File: src/rtl/fetch_stage.sv
// Instruction-fetch stage: owns the PC, drives the instruction-memory handshake and
// holds the IF/ID register, with a one-entry skid buffer for words returned during a stall.
module fetch_stage #(
  parameter int unsigned           WIDTH            = 8,
  parameter int unsigned           INSTRUCTIONWIDTH = 24,
  parameter logic [WIDTH-1:0]      RESETPC          = '0
) (
  input  logic                        clock,
  input  logic                        reset,
  input  logic                        stall,
  input  logic                        branchTaken,
  input  logic [WIDTH-1:0]            branchTarget,
  input  logic [INSTRUCTIONWIDTH-1:0] imemData,
  input  logic                        imemReady,
  output logic                        imemRequest,
  output logic [WIDTH-1:0]            imemAddress,
  output logic [INSTRUCTIONWIDTH-1:0] instruction,
  output logic [WIDTH-1:0]            pcDecode,
  output logic [WIDTH-1:0]            PCPlus8,
  output logic                        instructionValid
);

  typedef enum logic [1:0] {START, FETCH, HELD} state_t;

  localparam logic [WIDTH-1:0] PC_STEP   = WIDTH'(4);
  localparam logic [WIDTH-1:0] PC_AHEAD  = WIDTH'(8);

  state_t                        state_q;
  logic [WIDTH-1:0]              pc_q;
  logic [INSTRUCTIONWIDTH-1:0]   skid_instr_q;
  logic [WIDTH-1:0]              skid_pc_q;
  logic [INSTRUCTIONWIDTH-1:0]   instr_q;
  logic [WIDTH-1:0]              pc_decode_q;
  logic [WIDTH-1:0]              pc_plus8_q;
  logic                          valid_q;

  logic [WIDTH-1:0]              pc_step_d;
  logic [WIDTH-1:0]              pc_plus8_d;
  logic [WIDTH-1:0]              skid_plus8_d;

  // All PC arithmetic is WIDTH bits and wraps silently.
  assign pc_step_d    = pc_q + PC_STEP;
  assign pc_plus8_d   = pc_q + PC_AHEAD;
  assign skid_plus8_d = skid_pc_q + PC_AHEAD;

  // NOTE: every register here, skid buffer included, is cleared by the async reset and
  // updated only with non-blocking assignments, so all state advances together on an edge.
  always_ff @(posedge clock or posedge reset) begin
    if (reset) begin
      state_q      <= START;
      pc_q         <= RESETPC;
      skid_instr_q <= '0;
      skid_pc_q    <= '0;
      instr_q      <= '0;
      pc_decode_q  <= '0;
      pc_plus8_q   <= '0;
      valid_q      <= 1'b0;
    end else if (branchTaken) begin
      // Redirect wins over stall: flush IF/ID and the skid, drop any returning word.
      state_q      <= FETCH;
      pc_q         <= branchTarget;
      skid_instr_q <= '0;
      skid_pc_q    <= '0;
      instr_q      <= '0;
      pc_decode_q  <= '0;
      pc_plus8_q   <= '0;
      valid_q      <= 1'b0;
    end else begin
      case (state_q)
        START: state_q <= FETCH;
        FETCH: begin
          if (!stall) begin
            if (imemReady) begin
              instr_q     <= imemData;
              pc_decode_q <= pc_q;
              pc_plus8_q  <= pc_plus8_d;
              valid_q     <= 1'b1;
              pc_q        <= pc_step_d;
            end else begin
              instr_q     <= '0;
              pc_decode_q <= '0;
              pc_plus8_q  <= '0;
              valid_q     <= 1'b0;
            end
          end else if (imemReady) begin
            // Decode is full: park the word so it is neither lost nor refetched.
            skid_instr_q <= imemData;
            skid_pc_q    <= pc_q;
            pc_q         <= pc_step_d;
            state_q      <= HELD;
          end
        end
        HELD: begin
          if (!stall) begin
            instr_q     <= skid_instr_q;
            pc_decode_q <= skid_pc_q;
            pc_plus8_q  <= skid_plus8_d;
            valid_q     <= 1'b1;
            state_q     <= FETCH;
          end
        end
        default: state_q <= START;
      endcase
    end
  end

  assign imemRequest      = (state_q == FETCH);
  assign imemAddress      = pc_q;
  assign instruction      = instr_q;
  assign pcDecode         = pc_decode_q;
  assign PCPlus8          = pc_plus8_q;
  assign instructionValid = valid_q;

endmodule
File: config.mk
export PLATFORM = asap7
export DESIGN_NAME = fetch_stage
export DESIGN_NICKNAME = d
export VERILOG_FILES = /design/src/rtl/fetch_stage.sv
export SDC_FILE = /design/constraint.sdc
export NUM_CORES = 1
export LEC_CHECK = 0
export BUFFER_PORTS_ARGS = -buffer_cell BUFx4_ASAP7_75t_R
export CAP_MARGIN = 20
export CORE_MARGIN = 1.5
export CORE_UTILIZATION = 50
export CORNER = BC
export DETAILED_ROUTE_END_ITERATION = 6
export PLACE_DENSITY_LB_ADDON = 0.15
export SYNTH_ARGS = -nofsm -noshare
export SYNTH_HDL_FRONTEND = slang
export SYNTH_SLANG_ARGS = --single-unit
export TNS_END_PERCENT = 20
File: constraint.sdc
# times in ps, capacitances in fF
create_clock -name clock -period 250 [get_ports clock]
set_clock_uncertainty 15 [all_clocks]
set_input_delay 25 -clock clock [delete_from_list [all_inputs] [get_ports clock]]
set_output_delay 25 -clock clock [all_outputs]
set_load 2 [all_outputs]
==> results of run 1 <==
[metal layers]
metal	GRT usage	routed length (um)	vias up
M1	-	-	1892
M2	0.1993	514	2779
M3	0.1892	745	396
M4	0.02581	169	67
M5	0.03126	55	0
M6	0	0	0
M7	0	0	-
[stage by stage]
| step | worst slack [ps] | hold WS (ps) | cells | area (sq um) |
|---|---|---|---|---|
| final | 19.73 | 2.804 | 761 | 84.29 |
| after detailed placement | 38.01 | 24.59 | 656 | 75.82 |
| after CTS | 19.52 | 0.03170 | 746 | 83.19 |
| after global placement | 41.55 | 23.98 | 656 | 75.82 |
| after global routing | 12.30 | 0.6161 | 761 | 84.29 |
| after floorplan | 60.47 | 10.48 | 514 | 66.72 |
[logic make-up (layout without fill, tap and decap cells)]
family                 after synthesis  in the layout  share of synthesized area
AO/OA/AOI/OAI                      151            151                     0.2791
other                                1             80                  0.0006914
XOR/XNOR                            11             11                    0.02812
flip-flops                          80             80                     0.4794
buffers and inverters              124            289                     0.1141
AND/OR/NAND/NOR                     68             68                    0.09864
[layout make-up]
type / instances / area, sq um
Timing Repair Buffer: 193 / 16.90
Clock inverter: 3 / 0.2479
Inverter: 80 / 3.514
Clock buffer: 13 / 1.735
Multi-Input combinational cell: 230 / 25.68
Tap cell: 82 / 2.391
Sequential cell: 80 / 30.33
Tie cell: 80 / 3.499
Fill cell: 654 / 40.05
[power by group]
| group | internal [mW] | total, mW | switching [mW] | leakage (nW) |
|---|---|---|---|---|
| Clock | 0.182 | 0.357 | 0.175 | 1.63 |
| Sequential | 0.347 | 0.367 | 0.0194 | 8.41 |
| Combinational | 0.154 | 0.296 | 0.142 | 30.5 |
[flip-flops by register name, summed over array words and instances, names as in the netlist]
register,flops
instruction,24
PCPlus8,5
skid_instr_q,24
pcDecode,8
imemAddress,8
state_q,2
instructionValid,1
skid_pc_q,8
[worst min-delay path: stages]
cell    delay [ps]
BUFx2           10
BUFx4           17
BUFx2           13
AO22x2          13
[cell usage in the layout (no fill, tap or decap), types with 17 or more instances in the layout]
| master | instances |
|---|---|
| AND3x1 | 25 |
| AO21x1 | 34 |
| TIEHIx1 | 80 |
| BUFx4 | 95 |
| DFFASRHQNx1 | 80 |
| BUFx3 | 17 |
| BUFx2 | 89 |
| AO22x1 | 30 |
| INVx1 | 79 |
| OA211x2 | 54 |
[how the worst max path moves through the flow]
stage	from	to	slack [ps]
finish	state_q[0]	imemRequest	20
global route	state_q[0]	imemRequest	12
CTS	state_q[0]	imemRequest	20
detailed placement	state_q[0]	skid_pc_q[0]	38
global placement	state_q[0]	skid_pc_q[0]	42
floorplan	state_q[1]	skid_instr_q[20]	60
==> summary.txt, run 1 <==
Timing
  – Worst-margin pin slew: 119.0 ps
  – Post-Route Setup TNS: 0 ps
  – Final hold vios: 0
  – Period utilization: 0.9211
  – Clock period minus worst slack: 230.3 ps
  – Setup violators final: 0
  – Max frequency: 4.343 GHz
  – Slew HR: 0.6283
  – Max-slew violations: 0
  – RSZ-0062 raised after global routing: false

Setup path
  – Worst reg2reg setup slack: 29 ps
  – CP max stage cell: DFFASRHQNx1
  – Startpoint types: register
  – Critical Path AT: 190 ps
  – WS Path Type: register to output port
  – CP Cell Sequence: INVx1, BUFx3, AND2x2, BUFx4
  – Top delay family on crit path: buffers and inverters
  – CP peak stage delay: 56 ps
  – CP Capture Type: output port
  – Reg2reg end: skid_pc_q[0]
  – FF-to-FF path depth: 4
  – Critical-path maximum fanout: 17
  – CP bufs+invs: 3
  – Cell count along the critical path: 4
  – R2r startpoint: state_q[0]
  – WP data required: 210 ps

Cells and area
  – Area growth from synthesis to layout: 33.23%
  – Nets@finish: 711
  – Core Util, Final: 0.6779
  – Diodes inserted: 0
  – Fraction of layout cells with a size suffix above 1: 0.4448

Worst hold path
  – Hold EP: skid_instr_q[16]
  – Hold_sp: imemData[16]
  – Hold Crit Class: primary input to register
  – Hold Crit Depth: 4

Clocking
  – CTS Root Cell: BUFx4
  – # hold bufs at CTS: 74
  – Cts repair resizes: 0
  – Clock Tree Buf Depth: 2
  – Setup Buffers After CTS: 0
  – Insertion delay to the later sink of the worst-skew pair: 48 ps
  – TritonCTS Buffers: 9
  – Reg clk slew, reported paths: 18 ps
  – CTS tree: built
  – CTS sink cnt: 80
  – H-tree Lvls: 3

Logic synthesis
  – Post-synth ARST share: 1.000
  – Average cell area after synthesis: 0.1454 sq um
  – Sequential-to-total area share from yosys stat: 0.4794
  – Netlist Area Pre-Place: 63.26 sq um
  – Top cell type's share of synthesized area: 0.4794
  – Synth area leader: DFFASRHQNx1
  – Ys flop type: DFFASRHQNx1
  – Syn Inst Count: 435
  – Commonest cells post-synth: DFFASRHQNx1 (80), INVx1 (80), OA211x2 (54)
  – Number of synthesized register bits: 80
  – Largest cells by area after synthesis: DFFASRHQNx1 (48%), OA211x2 (10%), AO22x1 (6.2%)
  – Synth Warn #: 1
  – Synth cell types: 35

Global route
  – First-pass GRT wire length: 2338 um
  – Vias in the first global route: 4755
  – Total GRT Usage: 0.09109
  – Largest net degree at the start of global routing: 34
  – Grt ovf: 0

Routing
  – Via Count: 5134
  – DR vias/cell: 6.746
  – Final WL: 1485 um
  – DR DRC count: 0
  – Initial DRC count: 119
  – Post-detailed-route count of antenna-violating nets: 0
  – Drt pass-1 iters: 4
  – Avg WL per Cell: 1.951 um

Place
  – Post-DP HPWL: 995.2 um
  – Gp weighted congestion: 0.5480
  – Port bufs: 86

Power
  – Design Power: 1.020 mW
  – Power density over cell area: 12100 mW/mm^2
  – Leak: 40.54 nW
  – Worst vdd ir: 7309 uV

Die
  – Die X: 14.25 um
  – DIE HEIGHT: 14.25 um
  – Full die area: 203.0 sq um
  – CORE AREA: 124.3 sq um
  – I/O pin cnt: 87
  – Rows: 41
  – Starting density of the core: 0.5088

Job
  – Max Cap Violations: 0

Outcome
  – Status: finished, final reports clean
Power figures use the tool's default switching activity.
==> run 2: changes to the inputs <==
--- a/config.mk
+++ b/config.mk
@@ -7,8 +7,10 @@
 export LEC_CHECK = 0
 export BUFFER_PORTS_ARGS = -buffer_cell BUFx4_ASAP7_75t_R
 export CAP_MARGIN = 20
+export CELL_PAD_IN_SITES_DETAIL_PLACEMENT = 1
+export CELL_PAD_IN_SITES_GLOBAL_PLACEMENT = 1
 export CORE_MARGIN = 1.5
-export CORE_UTILIZATION = 50
+export CORE_UTILIZATION = 46
 export CORNER = BC
 export DETAILED_ROUTE_END_ITERATION = 6
 export PLACE_DENSITY_LB_ADDON = 0.15
==> summary.txt, run 2 (synthesis gave the netlist of run 1 again) <==
Outcome
  – Status: finished, final reports clean

Routing
  – DRT M2 WL: 580 um
  – Post-detailed-route count of antenna-violating nets: 0
  – WL M3: 855 um
  – DR DRC count: 0
  – M4 wire len: 167 um
  – Initial DRC count: 167
  – Drt pass-1 iters: 4
  – Final WL: 1664 um
  – Avg WL per Cell: 2.219 um
  – DR vias/cell: 6.848
  – Via Count: 5136

Cells and area
  – Nets@finish: 698
  – Post-route cell area: 83.43 sq um
  – Most frequent cells in the layout: BUFx4 (95), DFFASRHQNx1 (80), TIEHIx1 (80)
  – Area growth from synthesis to layout: 31.87%
  – Diodes inserted: 0
  – Fraction of layout cells with a size suffix above 1: 0.4339
  – Commonest non-fill, non-tap cell in the layout: BUFx4

Setup path
  – Startpoint types: register
  – Worst reg2reg setup slack: 30 ps
  – CP peak stage delay: 46 ps
  – Crit path to: instruction[12]
  – Reg2reg end: instruction[12]
  – WS Path Type: register to register
  – Critical-path maximum fanout: 28
  – Critical Path AT: 248 ps
  – WP data required: 278 ps
  – CP Capture Type: register
  – FF-to-FF path depth: 5
  – CP max stage cell: DFFASRHQNx1
  – CP Cell Sequence: BUFx3, XOR2x2, AO21x2, OA211x2, AO21x1
  – Top delay family on crit path: compound AO/OA/AOI/OAI gates
  – Cell count along the critical path: 5
  – CP bufs+invs: 1
  – R2r startpoint: state_q[0]
  – Worst Setup SP: state_q[0]

Clocking
  – Cts repair resizes: 0
  – Clock Tree Buf Depth: 2
  – CTS tree: built
  – Reg clk slew, reported paths: 19 ps
  – TritonCTS Buffers: 9
  – CTS Root Cell: BUFx4
  – CTS sink cnt: 80
  – H-tree Lvls: 3
  – Insertion delay to the later sink of the worst-skew pair: 48 ps

Place
  – DP Area: 75.76 sq um
  – Post-DP HPWL: 1093 um
  – Port bufs: 86
  – Gp weighted congestion: 0.5322
  – Place WS: 24.45 ps

Global route
  – Vias in the first global route: 5027
  – First-pass GRT wire length: 2588 um
  – Largest net degree at the start of global routing: 35
  – Grt ovf: 0
  – Total GRT Usage: 0.09415

Power
  – Pint: 685.4 uW
  – Clk pwr share: 0.348
  – Combinational Power Share: 0.288
  – Leak: 40.02 nW
  – Worst vdd ir: 4384 uV
  – Sw power: 330.5 uW
  – Share of power burned in registers: 0.364
  – Design Power: 1.016 mW
  – Sw frac: 0.3253
  – Power density over cell area: 12180 mW/mm^2

Job
  – Max Cap Violations: 0

Die
  – Die X: 14.73 um
  – Rows: 42
  – DIE HEIGHT: 14.73 um
  – Starting density of the core: 0.4783
  – Full die area: 216.9 sq um
  – I/O pin cnt: 87
  – CORE AREA: 132.3 sq um

Timing
  – Max frequency: 4.547 GHz
  – Final setup margin: 30.06 ps
  – Final hold vios: 0
  – Slew HR: 0.6213
  – Max-slew violations: 0
  – Post-Route Setup TNS: 0 ps
  – WHS: 2.210 ps
  – Period utilization: 0.8797
  – RSZ-0062 raised after global routing: false
  – Clock period minus worst slack: 219.9 ps
  – Worst-margin pin slew: 121.2 ps
  – Setup violators final: 0

Worst hold path
  – Hold Crit Class: primary input to register
  – Hold_sp: imemData[8]
==> run 2: cell types whose count changed in the layout (fill, tap and decap cells not counted) <==
cell    previous run  this run
INVx4              2         0
BUFx2             89        78
BUFx3             17        16
BUFx6f             1         2
==> run 2: final cells by class <==
| class | count | area, sq um |
|---|---|---|
| Multi-Input combinational cell | 230 | 25.68 |
| Timing Repair Buffer | 180 | 16.01 |
| Sequential cell | 80 | 30.33 |
| Tie cell | 80 | 3.499 |
| Tap cell | 84 | 2.449 |
| Clock buffer | 15 | 1.881 |
| Inverter | 80 | 3.514 |
| Fill cell | 988 | 48.84 |
| Clock inverter | 1 | 0.07290 |
==> run 2: layer usage <==
metal  GRT usage  up-vias  share of wire
M1             -     1866              -
M6             0        0              0
M7             0        -              0
M4       0.02730       59           0.10
M2        0.1964     2852           0.35
M5       0.03004        0          0.037
M3        0.2038      359           0.51
==> run 2: worst min-delay path by stage <==
stage | to | slack (ps) | cells past startpoint
after global placement | instructionValid | 24 | 1
after detailed placement | instructionValid | 24 | 1
after CTS | skid_instr_q[8] | 0.2 | 4
final | skid_instr_q[8] | 2 | 4
after floorplan | imemAddress[5] | 10 | 2
after global routing | skid_instr_q[0] | 0.2 | 4
==> run 2: worst reg2reg max path, stage delays in order (launching register included) <==
cell         delay (ps)
DFFASRHQNx1          46
BUFx3                20
XOR2x2               23
AO21x2               43
OA211x2              53
AO21x1               16
==> run 2: what timing repair did <==
item	4_1_cts	5_1_grt
setup endpoints to repair	1	0
hold buffers	70	6
hold endpoints to repair	67	6
setup buffers	2	0
==> run 2: stage by stage <==
stage | cells | util
after floorplan | 514 | -
after global placement | 656 | 0.5728
after detailed placement | 656 | 0.5728
after CTS | 744 | 0.6274
after global routing | 750 | 0.6307
final | 750 | 0.6307
==> run 2: power groups by stage <==
stage          clock network (mW)  registers, mW  logic (mW)
2_1_floorplan                   0          0.369       0.198
3_3_place_gp                    0          0.379       0.259
3_5_place_dp                    0          0.379       0.262
4_1_cts                     0.356          0.369       0.290
5_1_grt                     0.369          0.371       0.306
6_report                    0.354          0.369       0.293
